This run uses the IHP SG13G2 PDK with a modified .lib file. The gates' delay, capacitance and power values were changed, so the results differ from those of the original IHP SG13G2. The other PDK files (.lef, .gds, wire RC) are unchanged.

==> src/rtl/arbiter_pkg.sv <==
// arbiter_pkg: shared FSM state type and default sizing for the weighted round-robin scheduler.
package arbiter_pkg;
    typedef enum logic {IDLE, GRANT} state_e;
    localparam int DEF_NUM_REQ      = 4;
    localparam int DEF_WEIGHT_W     = 4;
    localparam int DEF_STARVE_LIMIT = 64;
endpackage

==> src/rtl/rotate_priority_picker.sv <==
// rotate_priority_picker: combinational pick of the first set request at or after ptr_i, wrapping.
module rotate_priority_picker #(
    parameter int N = 4,
    localparam int IW = $clog2(N)
) (
    input  logic [N-1:0]  req_i,
    input  logic [IW-1:0] ptr_i,
    output logic [N-1:0]  onehot_o,
    output logic [IW-1:0] idx_o,
    output logic          found_o
);
    always_comb begin
        found_o = 1'b0;
        idx_o   = '0;
        // Scan farthest-first so the closest hit to ptr_i is the last one written.
        for (int k = N - 1; k >= 0; k--) begin
            if (req_i[(int'(ptr_i) + k) % N]) begin
                found_o = 1'b1;
                idx_o   = IW'((int'(ptr_i) + k) % N);
            end
        end
        onehot_o = found_o ? (N'(1) << idx_o) : '0;
    end
endmodule

==> src/rtl/weighted_rr_scheduler.sv <==
// weighted_rr_scheduler: weighted round-robin grant with per-requester burst credit.
// Define WRR_STARVATION_MON_EN to add the starve_o port and per-requester wait counters.
module weighted_rr_scheduler
    import arbiter_pkg::*;
#(
    parameter int NUM_REQ      = DEF_NUM_REQ,
    parameter int WEIGHT_W     = DEF_WEIGHT_W,
    parameter int STARVE_LIMIT = DEF_STARVE_LIMIT,
    localparam int IW = $clog2(NUM_REQ)
) (
    input  logic                              clk_i,
    input  logic                              arst_i,
    input  logic [NUM_REQ-1:0]                req_i,
    input  logic [NUM_REQ-1:0][WEIGHT_W-1:0]  weight_i,
    input  logic                              ready_i,
    output logic [NUM_REQ-1:0]                gnt_o,
    output logic                              gnt_valid_o,
    output logic [IW-1:0]                     gnt_idx_o
`ifdef WRR_STARVATION_MON_EN
    ,
    output logic [NUM_REQ-1:0]                starve_o
`endif
);
    state_e               state_q, state_d;
    logic [IW-1:0]        owner_q, owner_d, ptr_q, ptr_d, ptr_nxt, pick_ptr, pick_idx;
    logic [WEIGHT_W-1:0]  credit_q, credit_d, wt;
    logic [NUM_REQ-1:0]   gnt_q, gnt_d, pick_oh;
    logic                 xfer, rel, arb, found;

    rotate_priority_picker #(.N(NUM_REQ)) u_pick (
        .req_i    (req_i),
        .ptr_i    (pick_ptr),
        .onehot_o (pick_oh),
        .idx_o    (pick_idx),
        .found_o  (found)
    );

    always_comb begin
        xfer     = (state_q == GRANT) && ready_i && req_i[owner_q];
        rel      = (state_q == GRANT) && (!req_i[owner_q] || (xfer && credit_q == WEIGHT_W'(1)));
        ptr_nxt  = (owner_q == IW'(NUM_REQ - 1)) ? '0 : owner_q + 1'b1;
        pick_ptr = rel ? ptr_nxt : ptr_q;
        arb      = (state_q == IDLE) || rel;
        wt       = weight_i[pick_idx];
        state_d  = arb ? (found ? GRANT : IDLE) : state_q;
        owner_d  = arb ? (found ? pick_idx : '0) : owner_q;
        gnt_d    = arb ? pick_oh : gnt_q;
        credit_d = arb ? (found ? ((wt == '0) ? WEIGHT_W'(1) : wt) : '0)
                       : (xfer ? credit_q - 1'b1 : credit_q);
        ptr_d    = rel ? ptr_nxt : ptr_q;
    end

    always_ff @(posedge clk_i or posedge arst_i) begin
        if (arst_i) begin
            state_q  <= IDLE;
            owner_q  <= '0;
            ptr_q    <= '0;
            credit_q <= '0;
            gnt_q    <= '0;
        end else begin
            state_q  <= state_d;
            owner_q  <= owner_d;
            ptr_q    <= ptr_d;
            credit_q <= credit_d;
            gnt_q    <= gnt_d;
        end
    end

    assign gnt_o       = gnt_q;
    assign gnt_valid_o = (state_q == GRANT);
    assign gnt_idx_o   = owner_q;

`ifdef WRR_STARVATION_MON_EN
    localparam int CW = $clog2(STARVE_LIMIT + 1);
    logic [NUM_REQ-1:0][CW-1:0] cnt_q, cnt_d;

    // A waiter's count restarts when it drops its request or wins the next grant.
    always_comb begin
        for (int i = 0; i < NUM_REQ; i++) begin
            cnt_d[i]    = (!req_i[i] || gnt_d[i]) ? '0
                        : ((cnt_q[i] == CW'(STARVE_LIMIT)) ? cnt_q[i] : cnt_q[i] + 1'b1);
            starve_o[i] = (cnt_q[i] == CW'(STARVE_LIMIT));
        end
    end

    always_ff @(posedge clk_i or posedge arst_i) begin
        if (arst_i) cnt_q <= '0;
        else        cnt_q <= cnt_d;
    end
`endif
endmodule

==> config.mk <==
export PLATFORM = ihp-sg13g2
export DESIGN_NAME = weighted_rr_scheduler
export DESIGN_NICKNAME = d
export VERILOG_FILES = /design/src/rtl/arbiter_pkg.sv /design/src/rtl/rotate_priority_picker.sv /design/src/rtl/weighted_rr_scheduler.sv
export SDC_FILE = /design/constraint.sdc
export NUM_CORES = 1
export LEC_CHECK = 0
export BUFFER_PORTS_ARGS = -buffer_cell sg13g2_buf_2
export CAP_MARGIN = 30
export CORE_MARGIN = 18
export CORE_UTILIZATION = 30
export CTS_CLUSTER_DIAMETER = 200
export CTS_CLUSTER_SIZE = 8
export DETAILED_ROUTE_END_ITERATION = 6
export LIB_FILES = /design/modified/sg13g2_stdcell_typ_1p20V_25C.lib
export MAX_ROUTING_LAYER = Metal4
export PLACE_DENSITY = 0.51
export SYNTH_ARGS = -nofsm -noshare
export SYNTH_HDL_FRONTEND = slang
export SYNTH_SLANG_ARGS = --single-unit
==> constraint.sdc <==
create_clock -name clk_i -period 2.9 [get_ports clk_i]
set_input_delay 0.435 -clock clk_i [delete_from_list [all_inputs] [get_ports clk_i]]
set_output_delay 0.435 -clock clk_i [all_outputs]
set_load 0.005 [all_outputs]
==> ihp-sg13g2_excerpts/config.mk <==
# Some lines of ihp-sg13g2/config.mk
# The design's config.mk overrides what is set with ?=.
export DONT_USE_CELLS += \
sg13g2_lgcp_1 \
sg13g2_sighold \
sg13g2_slgcp_1 \
sg13g2_dfrbp_2
export IO_PLACER_V ?= Metal2
export IO_PLACER_H ?= Metal3
export CORE_MARGIN ?= 17.5
export PLACE_DENSITY ?= 0.65
export MIN_ROUTING_LAYER    ?= Metal2
export MAX_ROUTING_LAYER    ?= Metal5
==> ihp-sg13g2_excerpts/tech.lef <==
# Some lines of ihp-sg13g2/lef/sg13g2_tech.lef
LAYER Metal1
  TYPE ROUTING ;
  DIRECTION HORIZONTAL ;
  PITCH 0.42 ;
  WIDTH 0.16 ;
END Metal1
LAYER Metal2
  TYPE ROUTING ;
  DIRECTION VERTICAL ;
  PITCH 0.48 ;
  WIDTH 0.20 ;
END Metal2
LAYER Metal3
  TYPE ROUTING ;
  DIRECTION HORIZONTAL ;
  PITCH 0.42 ;
  WIDTH 0.20 ;
END Metal3
LAYER Metal4
  TYPE ROUTING ;
  DIRECTION VERTICAL ;
  PITCH 0.48 ;
  WIDTH 0.20 ;
END Metal4
LAYER Metal5
  TYPE ROUTING ;
  DIRECTION HORIZONTAL ;
  PITCH 0.42 ;
  WIDTH 0.20 ;
END Metal5
# Some lines of ihp-sg13g2/lef/sg13g2_stdcell.lef
SITE CoreSite
  CLASS CORE ;
  SIZE 0.48 BY 3.78 ;
END CoreSite
==> ihp-sg13g2_excerpts/setRC.tcl <==
# Some lines of ihp-sg13g2/setRC.tcl
# Resistance in kohm and capacitance in pF, per um of wire. Final timing uses extracted values instead.
set_layer_rc -layer Metal2 -resistance 2.53519E-03 -capacitance 1.69121E-04
set_layer_rc -layer Metal3 -resistance 1.54329E-03 -capacitance 1.82832E-04
set_layer_rc -layer Metal4 -resistance 6.31424E-04 -capacitance 1.66454E-04
set_layer_rc -layer Metal5 -resistance 6.84051E-04 -capacitance 8.57431E-05
set_wire_rc -signal -resistance 2.07259E-03 -capacitance 1.73072E-04
set_wire_rc -clock -resistance 2.48603E-03 -capacitance 1.44812E-04
==> ihp-sg13g2_excerpts/modified/cells.lib <==
/* modified .lib (not the original values) */
/* Excerpt of the modified library that the flow read. It holds, for a selection of cell families,
   the type with the most total area after synthesis of the first run. It also covers part of the
   worst setup path after synthesis of the first run. Some of that path's arcs have their delay
   table, with only the index points near the path's slews and loads. Where several tables fit an
   arc's edges, the slowest sets its delay; tables that set no delay on this path are left out.
   Further tables are examples, with their first few index points only. Other cells, attributes and
   tables are omitted. */
/* /design/modified/sg13g2_stdcell_typ_1p20V_25C.lib (modified) */
library (sg13g2_stdcell_typ_1p20V_25C) {
  delay_model : table_lookup;
  capacitive_load_unit (1,pf);
  leakage_power_unit : "1pW";
  time_unit : "1ns";
  voltage_unit : "1V";
  nom_voltage : 1.2;
  power_lut_template (POWER_7x7ds1) {
    variable_1 : input_transition_time;
    variable_2 : total_output_net_capacitance;
  }
  lu_table_template (TIMING_DELAY_7x7ds1) {
    variable_1 : input_net_transition;
    variable_2 : total_output_net_capacitance;
  }
  power_lut_template (passive_POWER_7x1ds1) {
    variable_1 : input_transition_time;
  }
  cell (sg13g2_a21o_1) {
    area : 12.7008;
    cell_leakage_power : 311.843;
    pin (X) {
      direction : "output";
      function : "((A1*A2)+B1)";
    }
    pin (A1) {
      direction : "input";
      capacitance : 0.00203818;
      rise_capacitance : 0.00203248;
      fall_capacitance : 0.00204389;
    }
    pin (A2) {
      direction : "input";
      capacitance : 0.00210551;
      rise_capacitance : 0.00213854;
      fall_capacitance : 0.00207246;
    }
    pin (B1) {
      direction : "input";
      capacitance : 0.00197372;
      rise_capacitance : 0.00202197;
      fall_capacitance : 0.00192548;
    }
  }
  cell (sg13g2_a22oi_1) {
    area : 10.8486;
    pin (Y) {
      direction : "output";
      function : "!((A1*A2)+(B1*B2))";
      timing () {
        related_pin : "B1";
        timing_sense : negative_unate;
        timing_type : combinational;
        when : "(A1 * !A2)";
        cell_rise (TIMING_DELAY_7x7ds1) {
          index_1 ("0.0186, 0.0966, 0.174");
          index_2 ("0.001, 0.0234, 0.039");
          values ( \
            "0.0644238, 0.213892, 0.315819", \
            "0.0989808, 0.254507, 0.356749", \
            "0.122552, 0.293386, 0.396454" \
          );
        }
      }
    }
    pin (A1) {
      direction : "input";
      capacitance : 0.00232771;
      rise_capacitance : 0.00231043;
      fall_capacitance : 0.00234499;
    }
    pin (A2) {
      direction : "input";
      capacitance : 0.00232177;
      rise_capacitance : 0.0023603;
      fall_capacitance : 0.00228325;
    }
    pin (B1) {
      direction : "input";
      capacitance : 0.0022784;
      rise_capacitance : 0.00238129;
      fall_capacitance : 0.00217553;
    }
    pin (B2) {
      direction : "input";
      capacitance : 0.00226154;
      rise_capacitance : 0.00230909;
      fall_capacitance : 0.002214;
    }
  }
  cell (sg13g2_and2_1) {
    area : 9.072;
    cell_leakage_power : 151.371;
    pin (X) {
      direction : "output";
      function : "(A*B)";
    }
    pin (A) {
      direction : "input";
      capacitance : 0.0021866;
      rise_capacitance : 0.00218816;
      fall_capacitance : 0.00218504;
    }
    pin (B) {
      direction : "input";
      capacitance : 0.00218106;
      rise_capacitance : 0.00222697;
      fall_capacitance : 0.00213516;
    }
  }
  cell (sg13g2_and3_2) {
    area : 12.7008;
    pin (X) {
      direction : "output";
      function : "(A*B*C)";
      timing () {
        related_pin : "C";
        timing_sense : positive_unate;
        timing_type : combinational;
        cell_fall (TIMING_DELAY_7x7ds1) {
          index_1 ("0.0186, 0.0966, 0.174");
          index_2 ("0.001, 0.0468, 0.078");
          values ( \
            "0.065575, 0.119198, 0.147942", \
            "0.0982912, 0.152504, 0.18131", \
            "0.122456, 0.178186, 0.207034" \
          );
        }
      }
    }
    pin (A) {
      direction : "input";
      capacitance : 0.00219684;
      rise_capacitance : 0.00219363;
      fall_capacitance : 0.00220004;
    }
    pin (B) {
      direction : "input";
      capacitance : 0.00217061;
      rise_capacitance : 0.00221091;
      fall_capacitance : 0.0021303;
    }
    pin (C) {
      direction : "input";
      capacitance : 0.00217394;
      rise_capacitance : 0.00222393;
      fall_capacitance : 0.00212396;
    }
  }
  cell (sg13g2_buf_2) {
    area : 9.072;
    cell_leakage_power : 163.391;
    pin (X) {
      direction : "output";
      function : "A";
    }
    pin (A) {
      direction : "input";
      capacitance : 0.00256687;
      rise_capacitance : 0.00260974;
      fall_capacitance : 0.00252401;
    }
  }
  cell (sg13g2_buf_4) {
    area : 14.5152;
    pin (X) {
      direction : "output";
      function : "A";
      timing () {
        related_pin : "A";
        timing_sense : positive_unate;
        timing_type : combinational;
        cell_rise (TIMING_DELAY_7x7ds1) {
          index_1 ("0.0186, 0.0966");
          index_2 ("0.001, 0.0936");
          values ( \
            "0.0807835, 0.166978", \
            "0.128321, 0.215864" \
          );
        }
      }
    }
    pin (A) {
      direction : "input";
      capacitance : 0.00362811;
      rise_capacitance : 0.00378202;
      fall_capacitance : 0.00347421;
    }
  }
  cell (sg13g2_dfrbpq_1) {
    area : 48.9888;
    cell_leakage_power : 781.089;
    pin (Q) {
      direction : "output";
      function : "IQ";
      timing () {
        related_pin : "CLK";
        timing_sense : non_unate;
        timing_type : rising_edge;
        cell_rise (TIMING_DELAY_7x7ds1) {
          index_1 ("0.0186, 0.0966, 0.174");
          index_2 ("0.001, 0.0234, 0.039");
          values ( \
            "0.128176, 0.181676, 0.217195", \
            "0.158984, 0.212956, 0.24857", \
            "0.180033, 0.233905, 0.26951" \
          );
        }
      }
    }
    pin (CLK) {
      direction : "input";
      capacitance : 0.00249271;
      rise_capacitance : 0.00267242;
      fall_capacitance : 0.00228306;
      internal_power () {
        rise_power (passive_POWER_7x1ds1) {
          index_1 ("0.0186, 0.0966, 0.174");
          values ( \
            "0.00961072, 0.00927463, 0.0092976" \
          );
        }
      }
    }
    pin (D) {
      direction : "input";
      capacitance : 0.00127766;
      rise_capacitance : 0.00126858;
      fall_capacitance : 0.00128675;
    }
    pin (RESET_B) {
      direction : "input";
      capacitance : 0.00457799;
      rise_capacitance : 0.00458693;
      fall_capacitance : 0.00457054;
    }
    ff (IQ,IQN) {
      clear : "RESET_B'";
      clocked_on : "CLK";
      next_state : "D";
    }
  }
  cell (sg13g2_inv_1) {
    area : 5.4432;
    cell_leakage_power : 111.516;
    pin (Y) {
      direction : "output";
      function : "!(A)";
      timing () {
        related_pin : "A";
        timing_sense : negative_unate;
        timing_type : combinational;
        cell_rise (TIMING_DELAY_7x7ds1) {
          index_1 ("0.0186, 0.0966");
          index_2 ("0.001, 0.0234");
          values ( \
            "0.0230325, 0.0950845", \
            "0.0446134, 0.142664" \
          );
        }
      }
    }
    pin (A) {
      direction : "input";
      capacitance : 0.00237998;
      rise_capacitance : 0.00242294;
      fall_capacitance : 0.00233704;
    }
  }
  cell (sg13g2_mux2_2) {
    area : 19.9584;
    cell_leakage_power : 306.199;
    pin (X) {
      direction : "output";
      function : "(!S*A0)+(S*A1)";
      internal_power () {
        related_pin : "S";
        rise_power (POWER_7x7ds1) {
          index_1 ("0.0186, 0.0966");
          index_2 ("0.001, 0.0468, 0.078");
          values ( \
            "0.0119341, 0.0126511, 0.0127308", \
            "0.0119038, 0.0125701, 0.0126323" \
          );
        }
      }
    }
    pin (A0) {
      direction : "input";
      capacitance : 0.00205134;
      rise_capacitance : 0.00208055;
      fall_capacitance : 0.00202212;
    }
    pin (A1) {
      direction : "input";
      capacitance : 0.0021277;
      rise_capacitance : 0.00215701;
      fall_capacitance : 0.00209839;
    }
    pin (S) {
      direction : "input";
      capacitance : 0.00373121;
      rise_capacitance : 0.00376556;
      fall_capacitance : 0.00369686;
    }
  }
  cell (sg13g2_mux4_1) {
    area : 38.1024;
    pin (X) {
      direction : "output";
      function : "(A0*(!S0*!S1))+(A1*(S0*!S1))+(A2*(!S0*S1))+(A3*(S0*S1))";
      timing () {
        related_pin : "S0";
        timing_sense : negative_unate;
        timing_type : combinational;
        when : "(A2 * !A3 * S1)";
        cell_fall (TIMING_DELAY_7x7ds1) {
          index_1 ("0.0186, 0.0966");
          index_2 ("0.001, 0.0234");
          values ( \
            "0.15392, 0.217865", \
            "0.185198, 0.249032" \
          );
        }
      }
    }
    pin (A0) {
      direction : "input";
      capacitance : 0.00205898;
      rise_capacitance : 0.00209115;
      fall_capacitance : 0.0020268;
    }
    pin (A1) {
      direction : "input";
      capacitance : 0.00204221;
      rise_capacitance : 0.00207241;
      fall_capacitance : 0.00201202;
    }
    pin (A2) {
      direction : "input";
      capacitance : 0.00205798;
      rise_capacitance : 0.00208887;
      fall_capacitance : 0.00202708;
    }
    pin (A3) {
      direction : "input";
      capacitance : 0.00210368;
      rise_capacitance : 0.00213371;
      fall_capacitance : 0.00207364;
    }
    pin (S0) {
      direction : "input";
      capacitance : 0.0061041;
      rise_capacitance : 0.00727469;
      fall_capacitance : 0.00493351;
    }
    pin (S1) {
      direction : "input";
      capacitance : 0.00371336;
      rise_capacitance : 0.00375424;
      fall_capacitance : 0.00367247;
    }
  }
  cell (sg13g2_nand2_1) {
    area : 7.2576;
    cell_leakage_power : 77.9958;
    pin (Y) {
      direction : "output";
      function : "!(A*B)";
    }
    pin (A) {
      direction : "input";
      capacitance : 0.00251076;
      rise_capacitance : 0.00254705;
      fall_capacitance : 0.00247447;
    }
    pin (B) {
      direction : "input";
      capacitance : 0.00259096;
      rise_capacitance : 0.00269355;
      fall_capacitance : 0.00248837;
    }
  }
  cell (sg13g2_nand4_1) {
    area : 10.8864;
    pin (Y) {
      direction : "output";
      function : "!(A*B*C*D)";
      timing () {
        related_pin : "C";
        timing_sense : negative_unate;
        timing_type : combinational;
        cell_fall (TIMING_DELAY_7x7ds1) {
          index_1 ("0.0186, 0.0966");
          index_2 ("0.001, 0.0234");
          values ( \
            "0.0728545, 0.236545", \
            "0.0964528, 0.264134" \
          );
        }
      }
    }
    pin (A) {
      direction : "input";
      capacitance : 0.0024978;
      rise_capacitance : 0.00252515;
      fall_capacitance : 0.00247043;
    }
    pin (B) {
      direction : "input";
      capacitance : 0.002619;
      rise_capacitance : 0.00270307;
      fall_capacitance : 0.00253491;
    }
    pin (C) {
      direction : "input";
      capacitance : 0.00263529;
      rise_capacitance : 0.00273043;
      fall_capacitance : 0.00254016;
    }
    pin (D) {
      direction : "input";
      capacitance : 0.00260943;
      rise_capacitance : 0.0027155;
      fall_capacitance : 0.00250336;
    }
  }
  cell (sg13g2_nor2_1) {
    area : 7.2576;
    cell_leakage_power : 142.628;
    pin (Y) {
      direction : "output";
      function : "!(A+B)";
    }
    pin (A) {
      direction : "input";
      capacitance : 0.00294946;
      rise_capacitance : 0.00292181;
      fall_capacitance : 0.0029771;
    }
    pin (B) {
      direction : "input";
      capacitance : 0.00283149;
      rise_capacitance : 0.00290299;
      fall_capacitance : 0.00275998;
    }
  }
  cell (sg13g2_nor2b_2) {
    area : 12.7008;
    pin (Y) {
      direction : "output";
      function : "!(A+!B_N)";
      timing () {
        related_pin : "B_N";
        timing_sense : positive_unate;
        timing_type : combinational;
        cell_rise (TIMING_DELAY_7x7ds1) {
          index_1 ("0.0186, 0.0966");
          index_2 ("0.001, 0.0468");
          values ( \
            "0.0926976, 0.252499", \
            "0.137569, 0.29751" \
          );
        }
      }
    }
    pin (A) {
      direction : "input";
      capacitance : 0.0055015;
      rise_capacitance : 0.00565314;
      fall_capacitance : 0.00534987;
    }
    pin (B_N) {
      direction : "input";
      capacitance : 0.00260006;
      rise_capacitance : 0.00264327;
      fall_capacitance : 0.00255684;
    }
  }
  cell (sg13g2_o21ai_1) {
    area : 9.072;
    cell_leakage_power : 211.489;
    pin (Y) {
      direction : "output";
      function : "!((A1+A2)*B1)";
      timing () {
        related_pin : "A2";
        timing_sense : negative_unate;
        timing_type : combinational;
        cell_rise (TIMING_DELAY_7x7ds1) {
          index_1 ("0.0186, 0.0966, 0.174");
          index_2 ("0.001, 0.0234, 0.039");
          values ( \
            "0.0719351, 0.266128, 0.398195", \
            "0.108114, 0.30995, 0.442451", \
            "0.133507, 0.352758, 0.485797" \
          );
        }
      }
      internal_power () {
        related_pin : "B1";
        rise_power (POWER_7x7ds1) {
          index_1 ("0.0186, 0.0966");
          index_2 ("0.001, 0.0234");
          values ( \
            "0.00108747, 0.00141724", \
            "0.000988987, 0.00126568" \
          );
        }
      }
    }
    pin (A1) {
      direction : "input";
      capacitance : 0.00300068;
      rise_capacitance : 0.00308312;
      fall_capacitance : 0.00291824;
    }
    pin (A2) {
      direction : "input";
      capacitance : 0.00297313;
      rise_capacitance : 0.00313951;
      fall_capacitance : 0.00280676;
    }
    pin (B1) {
      direction : "input";
      capacitance : 0.00285657;
      rise_capacitance : 0.00293666;
      fall_capacitance : 0.00277648;
    }
  }
  cell (sg13g2_or4_1) {
    area : 14.5152;
    cell_leakage_power : 224.637;
    pin (X) {
      direction : "output";
      function : "(A+B+C+D)";
      timing () {
        related_pin : "A";
        timing_sense : positive_unate;
        timing_type : combinational;
        cell_rise (TIMING_DELAY_7x7ds1) {
          index_1 ("0.0186, 0.0966, 0.174");
          index_2 ("0.001, 0.0234");
          values ( \
            "0.0695765, 0.141307", \
            "0.113949, 0.185522", \
            "0.144611, 0.217456" \
          );
        }
      }
    }
    pin (A) {
      direction : "input";
      capacitance : 0.00227731;
      rise_capacitance : 0.0022889;
      fall_capacitance : 0.00226572;
    }
    pin (B) {
      direction : "input";
      capacitance : 0.00219749;
      rise_capacitance : 0.00222838;
      fall_capacitance : 0.00216661;
    }
    pin (C) {
      direction : "input";
      capacitance : 0.00216866;
      rise_capacitance : 0.00221353;
      fall_capacitance : 0.00212381;
    }
    pin (D) {
      direction : "input";
      capacitance : 0.00209642;
      rise_capacitance : 0.00218818;
      fall_capacitance : 0.00200465;
    }
  }
  cell (sg13g2_xnor2_1) {
    area : 14.5152;
    cell_leakage_power : 288.255;
    pin (Y) {
      direction : "output";
      function : "!(A^B)";
      timing () {
        related_pin : "A";
        timing_sense : non_unate;
        timing_type : combinational;
        cell_rise (TIMING_DELAY_7x7ds1) {
          index_1 ("0.0186, 0.0966, 0.174");
          index_2 ("0.001, 0.0234, 0.039");
          values ( \
            "0.0440608, 0.150996, 0.223841", \
            "0.0663696, 0.177052, 0.250192", \
            "0.0802282, 0.199557, 0.273329" \
          );
        }
      }
    }
    pin (A) {
      direction : "input";
      capacitance : 0.00404769;
      rise_capacitance : 0.00407159;
      fall_capacitance : 0.00402379;
    }
    pin (B) {
      direction : "input";
      capacitance : 0.00366358;
      rise_capacitance : 0.00367892;
      fall_capacitance : 0.00364825;
    }
  }
}
(results with the modified .lib)
# --- The excerpt's cells in the synthesized netlist of the first run ---
synth_cell_usage:
  columns: ["lib_cell", "count", "area_um2"]
  rows:
  - ["dfrbpq_1", 13, 636.9]
  - ["mux2_2", 8, 159.7]
  - ["mux4_1", 4, 152.4]
  - ["o21ai_1", 11, 99.8]
  - ["nand2_1", 10, 72.6]
  - ["a21o_1", 5, 63.5]
  - ["inv_1", 11, 59.9]
  - ["nand4_1", 4, 43.5]
  - ["nor2_1", 6, 43.5]
  - ["xnor2_1", 2, 29.0]
  - ["nor2b_2", 2, 25.4]
  - ["and2_1", 2, 18.1]
  - ["buf_2", 2, 18.1]
  - ["buf_4", 1, 14.5]
  - ["or4_1", 1, 14.5]
  - ["and3_2", 1, 12.7]
  - ["a22oi_1", 1, 10.8]
  - ["other types (12)", 28, 304.8]
  - ["total", 112, 1779.9]

# --- Slew, load and delay along the worst setup path after synthesis of the first run ---
# OpenSTA, ideal clock, no wires.
synth_launch:
  path_kind: "input -> register"
  port_arrival_ns: 0.4350
synth_path_arcs:
  columns: ["lib_cell", "pins", "edges", "input_transition_ns", "fanout", "load_pF", "arc_delay_ns"]
  rows:
  - ["nor2b_2", "B_N -> Y", "rise -> rise", 0.0000, 3, 0.0078, 0.1056]
  - ["nand4_1", "C -> Y", "rise -> fall", 0.0623, 2, 0.0047, 0.1132]
  - ["and3_2", "C -> X", "fall -> fall", 0.0895, 4, 0.0132, 0.1097]
  - ["mux2_2", "S -> X", "fall -> fall", 0.0307, 2, 0.0051, 0.1117]
  - ["o21ai_1", "A2 -> Y", "fall -> rise", 0.0319, 1, 0.0021, 0.0881]
  - ["a21o_1", "A2 -> X", "rise -> rise", 0.0741, 1, 0.0038, 0.1323]
  - ["buf_4", "A -> X", "rise -> rise", 0.0362, 9, 0.0333, 0.1217]
  - ["mux4_1", "S0 -> X", "rise -> fall", 0.0574, 1, 0.0022, 0.1728]
  - ["a22oi_1", "B1 -> Y", "fall -> rise", 0.0285, 1, 0.0027, 0.0802]
  - ["nand2_1", "B -> Y", "rise -> fall", 0.0728, 1, 0.0013, 0.0492]
synth_path_end:
  arrival_ns: 1.5194
  required_time_ns: 2.8021
  setup_slack_ns: 1.2828

(results with the modified .lib)
==> out/qor.yml, run 1 <==
synthesis:
  postSynthAreaPerCell_sq_um: 15.9
  ys_top_cells_by_area: "dfrbpq_1 (36%), mux2_2 (9.0%), mux4_1 (8.6%), o21ai_1 (5.6%), nand2_1 (4.1%)"
  synthCells: 112
  yosysSeqAreaShare: 0.358
  netlist_area_sq_mm: 0.00178
  synth_top_cell_area_share: 0.358
  yosys_register_bits: 13
  yosysWarnings: 1
  ys_types: 29
  synthesis.nets: 135
  yosys.area.top_type: "dfrbpq_1"
clocking:
  insertion_delay_ps: 200
  post-cts-setup-buffers: 0
  cts_inserted_buffers: 3
  cts_tree: "built"
  ctsResizeCount: 0
  cts_hold_buf: 0
  clk_pin_slew_ps: 50
  cts_root_buf: "buf_4"
  clockBufferDepth: 2
  cts.sinks: 13
  htree_num_levels: 1
timing:
  final_max_slew_viol_count: 0
  setup-tns-final_ps: 0
  drv_fanout: 0
  finClkSkew_ps: 2.53
  max_slew_margin: 0.814
  layout_min_cycle_time_ps: 1770
  finalCritPeriodShare: 0.612
  clock.fmax_mhz: 564
  setup_viol: 0
  grt_setup_unrepaired: "no"
  setup_slack_ps: 1130
  hold_viol: 0
  worst_slew_pin_slew_ps: 466
routing:
  dr_total_vias: 881
  wl_metal4_microns: 12
  final_antenna_net_count: 0
  metal3_wirelength_microns: 1780
  routed.top_layer: "Metal4"
  drt_pass1_iterations: 4
  wl_metal2_microns: 1810
  postRouteWirelength_microns: 3600
  viasPerCell: 6.08
  wl_per_cell_microns: 24.9
  drt-initial-drc-count: 40
  drc: 0
job:
  max_cap_violations: 0
pwr:
  power_leakage_nw: 236
  p_per_area_mw_per_mm2: 387
  ir_drop_mv: 1.57
  finalPower_mw: 0.806
floorplanning:
  io_pins: 30
  die_area_sq_mm: 0.0128
  taps: 0
  die_w_microns: 113
  die_h_microns: 113
  start_util: 0.308
  row_count: 20
  core_area_sq_mm: 0.00577
worst_setup_path:
  regToRegStartpoint: "gnt_idx_o[0]$_DFFE_PP0P_"
  required_ps: 2990
  r2r_end: "credit_q[1]$_DFFE_PP0P_"
  crit_fanout: 5
  ff2ff_setup_slack_ps: 1210
  cp-start-kind: "primary input"
  critPathKind: "primary input to flip-flop"
  crit_arrival_ps: 1860
  r2r_cells: 9
  worst_setup_path_end_kind: "flip-flop"
grt:
  grt_pass1_vias: 997
  gr-total-overflow: 0
  antenna_found_initial: 0
  grt_pass1_wl_microns: 5780
  grt_start_max_net_pins: 9
  grt_use_total: 0.0569
final_layout:
  drive_above_1_share: 0.317
  fin_nets: 169
  fin_area_sq_mm: 0.00208
  diodes: 0
  syn_to_final_growth_pct: 17.1
  final_cell_mix: "buf_2 (30), dfrbpq_1 (13), inv_1 (11), o21ai_1 (11), nand2_1 (10)"
  final_common_cell: "buf_2"
  fin_util: 0.361
placement:
  hpwl_microns: 2930
  post-place-ws_ps: 896
  gp_congestion: 0.702
  dpl-instance-area_sq_mm: 0.00203
  port_buffers: 29
min_path:
  hold_end: "gnt_o[1]$_DFFE_PP0P_"
  min_path_cells: 2
  hp-class: "flip-flop to flip-flop"
  min_from: "gnt_o[1]$_DFFE_PP0P_"
status:
  outcome: "finished, final reports clean"
-- cell usage after synthesis --
| cell type | instances |
|---|---|
| a21o_1 | 5 |
| a21oi_1 | 4 |
| a221oi_1 | 1 |
| a22oi_1 | 1 |
| and2_1 | 2 |
| and3_2 | 1 |
| buf_1 | 1 |
| buf_2 | 2 |
| buf_4 | 1 |
| dfrbpq_1 | 13 |
| inv_1 | 11 |
| inv_4 | 1 |
| mux2_1 | 2 |
| mux2_2 | 8 |
| mux4_1 | 4 |
| nand2_1 | 10 |
| nand2b_1 | 4 |
| nand3_1 | 3 |
| nand3b_1 | 4 |
| nand4_1 | 4 |
| nor2_1 | 6 |
| nor2b_1 | 3 |
| nor2b_2 | 2 |
| nor3_1 | 2 |
| o21ai_1 | 11 |
| or2_2 | 1 |
| or4_1 | 1 |
| xnor2_1 | 2 |
| xor2_1 | 2 |
-- registers in the layout, summed over array words and instances, names as in the netlist --
name,cells
credit_q,4
gnt_idx_o,2
ptr_q,2
gnt_valid_o,1
gnt_o,4
-- kinds of logic (layout without fill, tap and decap cells) --
family | Yosys count | in the layout | share of synthesized area
AO/OA/AOI/OAI | 22 | 22 | 0.126
XOR/XNOR | 4 | 4 | 0.0326
buffers and inverters | 16 | 49 | 0.0622
flip-flops | 13 | 13 | 0.358
multiplexers | 14 | 14 | 0.196
AND/OR/NAND/NOR | 43 | 43 | 0.225
-- cell type report --
type	count	area (sq um)
Multi-Input combinational cell	83	1030
Inverter	12	70.8
Sequential cell	13	637
Fill cell	383	3690
Timing Repair Buffer	33	292
Clock buffer	4	52.6
-- stage by stage --
stage	std cells	hold WS (ps)
2_1_floorplan	112	234
3_3_place_gp	141	252
3_5_place_dp	141	243
4_1_cts	145	265
5_1_grt	145	276
6_report	145	258
-- how the worst max path moves through the flow --
stage / start / endpoint / slack (ps) / cells past startpoint
after floorplan: ready_i / credit_q[0]$_DFFE_PP0P_ / 1280 / 10
after detailed placement: ready_i / credit_q[1]$_DFFE_PP0P_ / 900 / 10
after global placement: ready_i / credit_q[1]$_DFFE_PP0P_ / 910 / 10
after global routing: ready_i / credit_q[1]$_DFFE_PP0P_ / 980 / 10
final: ready_i / credit_q[1]$_DFFE_PP0P_ / 1130 / 10
after CTS: ready_i / credit_q[1]$_DFFE_PP0P_ / 1110 / 10
-- layer usage --
layer | global-route usage | up-vias
Metal5 | - | -
Metal2 | 0.0980 | 400
Metal4 | 0 | 0
Metal3 | 0.0688 | 6
Metal1 | - | 475
-- worst max-delay path, cell delays in order --
cell and delay [ps]:
buf_2 80, nor2b_2 140, nand4_1 140, and3_2 120, a21o_1 130, a221oi_1 410
inv_4 120, mux4_1 180, nand2_1 50, o21ai_1 50
-- power by group --
part	total [mW]	internal [mW]	switching, mW
Combinational	0.392	0.207	0.185
Clock	0.0634	0.0277	0.0355
Sequential	0.351	0.307	0.0437
Power figures use the tool's default switching activity.
==> run 2, diff against run 1 <==
ABC_AREA = 1   (was unset)
PLACE_DENSITY = 0.52   (was 0.51)
clock period = 1.5 ns   (was 2.9 ns; I/O delays follow)
(results with the modified .lib)
==> run 2 against run 1 <==
Against the previous run: the flow now finishes with violations (setup timing); synthesized cell count grew 47%; core utilization grew 11 points; sequential share of layout area shrank 8.1 points; count of clock-buffer cells in the layout is the same; critical path depth grew 14; first-iteration DRC count grew 7.5%; hold slack gained 8.1 ps; setup slack lost 1400 ps; global-route usage grew 1.7 points; final area grew 36%; critical endpoint is now credit_q[0]$_DFFE_PP0P_; highest routed layer unchanged.
==> out/qor.yml, run 2 <==
grt:
  grt_pass1_vias: 1415  # +42%
  busiest_layer: "Metal2"
  grt_use_metal3: 0.0788  # +0.00999
  grt_use_total: 0.0734  # +0.0165
  grt_util_metal4: 0.00244  # +0.00244
  gr-total-overflow: 0  # unchanged
  grt_start_max_net_pins: 9  # unchanged
  grt_pass1_wl_microns: 8340  # +44%
  grtUsagemetal2: 0.137  # +0.0392
  antenna_found_initial: 0  # unchanged
clocking:
  cts.sinks: 13  # unchanged
  cts_root_buf: "buf_4"
  cts_hold_buf: 0  # unchanged
  clk_pin_slew_ps: 50  # about the same
  cts_inserted_buffers: 3  # unchanged
  htree_num_levels: 1  # unchanged
  cts_tree: "built"
  clockBufferDepth: 2  # unchanged
  insertion_delay_ps: 200  # about the same
placement:
  gp_congestion: 0.658  # -6.2%
  port_buffers: 29  # unchanged
  post-place-ws_ps: -368  # -1260 ps
  hpwl_microns: 3950  # +35%
synthesis:
  netlist_area_sq_mm: 0.00193  # +8.5%
  ys_top_cells_by_count: "nand2_1 (40), nand3_1 (34), nand2_2 (19), inv_1 (18), dfrbpq_1 (13)"
  synthesis.nets: 188  # +39%
  yosysWarnings: 1  # unchanged
  synthMostInstantiatedCell: "nand2_1"
  ys_types: 20  # -31%
  yosys.area.top_type: "dfrbpq_1"
  yosysSeqAreaShare: 0.330  # -0.0279
  ys.flop_type: "dfrbpq_1"
  yosys_register_bits: 13  # unchanged
  synth_top_cell_area_share: 0.330  # -0.0279
  synthCells: 165  # +47%
  ys_top_cells_by_area: "dfrbpq_1 (33%), nand3_1 (16%), nand2_1 (15%), nand2_2 (11%), o21ai_1 (5.2%)"
  postSynthAreaPerCell_sq_um: 11.7  # -26%
routing:
  wl_per_cell_microns: 19.8  # -20%
  drt_pass1_iterations: 4  # unchanged
  drt-initial-drc-count: 43  # +7.5%
  dr_total_vias: 1325  # +50%
  final_antenna_net_count: 0  # unchanged
  drc: 0  # unchanged
  viasPerCell: 5.14  # -15%
  postRouteWirelength_microns: 5110  # +42%
worst_setup_path:
  cp-start-kind: "flip-flop"
  crit_arrival_ps: 1900  # +40 ps
  cp_common_cell: "nand2_2"
  cpPeakStageDelay_ps: 180  # -230 ps
  crit_fanout: 7  # +2
  worst_setup_path_end_kind: "flip-flop"
  required_ps: 1610  # -1380 ps
  ff2ff_setup_slack_ps: -290  # -1500 ps
  crit_path_cell_trace: "inv_4 -> nand2_1 -> nand3_1 -> nand3_1 -> nand3_1 -> nand2_2 -> buf_8 -> nand2_1 -> nand3_1 -> and2_1 -> nand2_2 -> nand2_2 -> nand2b_1 -> nand2_2 -> buf_2 -> nand3_1 -> nand2_2 -> nor2_2 -> nand3_1 -> nand2_1 -> nand2_2 -> nand2_2 -> nand2_2 -> inv_2"
  crit_path_top_delay_cell: "dfrbpq_2"
  critPathKind: "flip-flop to flip-flop"
  r2r_end: "credit_q[0]$_DFFE_PP0P_"
  crit_family: "simple AND/OR/NAND/NOR gates"
  crit_buf_inv: 4  # +2
  r2r_cells: 24  # +15
  regToRegStartpoint: "gnt_idx_o[0]$_DFFE_PP0P_"
floorplanning:
  taps: 0  # unchanged
  core_area_sq_mm: 0.00602  # +4.4%
  row_count: 20  # unchanged
  die_w_microns: 116  # +2.8%
  die_h_microns: 116  # +2.8%
  io_pins: 30  # unchanged
  start_util: 0.320  # +0.0120
  die_area_sq_mm: 0.0135  # +5.7%
job:
  max_cap_violations: 0  # unchanged
timing:
  clock.fmax_mhz: 558
  worst_slew_pin_slew_ps: 215  # -251 ps
  timing.hold.ws_ps: 266  # +8.13 ps
  finalCritPeriodShare: 1.19
  layout_min_cycle_time_ps: 1790
  max_slew_margin: 0.914  # +0.100
  grt_setup_unrepaired: "yes"
  setup_viol: 11  # +11
  hold_viol: 0  # unchanged
  finClkSkew_ps: 1.28  # -1.25 ps
  setup_slack_ps: -292  # -1420 ps
  final_max_slew_viol_count: 0  # unchanged
  drv_fanout: 0  # unchanged
final_layout:
  fin_nets: 282  # +67%
  final_common_cell: "buf_2"
  fin_util: 0.472  # +0.111
  drive_above_1_share: 0.380  # +0.0626
  diodes: 0  # unchanged
  syn_to_final_growth_pct: 47.4
  final_cell_mix: "buf_2 (45), buf_1 (41), nand3_1 (34)"
status:
  violations: "setup timing"
  outcome: "complete, but fails checks"
min_path:
  hold_end: "gnt_o[1]$_DFFE_PP0P_"
  min_from: "gnt_o[1]$_DFFE_PP0P_"
  hp-class: "flip-flop to flip-flop"
  min_path_cells: 2  # unchanged
run 2: changes by cell type after synthesis, sizes merged, moves of 3 or more:
cell | before | now
nand3 | 3 | 34
mux2 | 10 | 0
nand3b | 4 | 0
mux4 | 4 | 0
nor2b | 5 | 1
nand2 | 10 | 59
a21o | 5 | 0
nand4 | 4 | 1
inv | 12 | 23
buf | 4 | 1
run 2: tightest hold or removal path: stages, from the launching register on:
cell and delay (ps):
dfrbpq_1 160, nand2_1 40, nand2_1 40
run 2: cells by family (layout without fill, tap and decap cells):
kind of cell	after synthesis	count (layout)	synth area share
compound gates	14	14	0.0658
simple gates	111	111	0.505
xor+xnor	3	3	0.0226
buf+inv	24	117	0.0771
flops	13	13	0.330
run 2: how the worst max path moves through the flow:
stage	from	end	slack [ps]	cells past startpoint
floorplan	req_i[3]	credit_q[0]$_DFFE_PP0P_	30	19
global placement	ready_i	credit_q[0]$_DFFE_PP0P_	-320	20
detailed placement	ready_i	credit_q[0]$_DFFE_PP0P_	-370	20
CTS	credit_q[0]$_DFFE_PP0P_	credit_q[0]$_DFFE_PP0P_	-250	22
global route	credit_q[0]$_DFFE_PP0P_	credit_q[0]$_DFFE_PP0P_	-540	25
finish	gnt_idx_o[0]$_DFFE_PP0P_	credit_q[0]$_DFFE_PP0P_	-290	24
run 2: final cells by class:
| class | instances | area, sq um |
|---|---|---|
| inverters | 23 | 145 |
| repair buffers | 90 | 806 |
| flip-flops and latches | 13 | 639 |
| fillers | 393 | 3180 |
| multi-input cells | 128 | 1200 |
| clock buffers | 4 | 52.6 |
run 2: through the flow:
step,area (sq um),setup TNS (ps),cells
global route,2840,-4270,258
global placement,2450,-1410,228
CTS,2690,-1750,255
floorplan,1930,0,165
detailed placement,2450,-1870,228
finish,2840,-2090,258
run 2: per-layer routing:
layer / up-vias / routed length [microns]
Metal5: - / 0
Metal4: 0 / 160
Metal3: 20 / 2120
Metal2: 575 / 2840
Metal1: 730 / -
run 2: repair_timing:
action / in CTS / in global routing
gates cloned: 0 / 0
setup buffers: 23 / 9
endpoints found under the setup margin: 8 / 11
gates resized for setup: 8 / 29
pin swaps: 19 / 21
Power of run 2 is not shown: default switching activity piles up to over one toggle a cycle in this logic, so the estimate is an artifact.
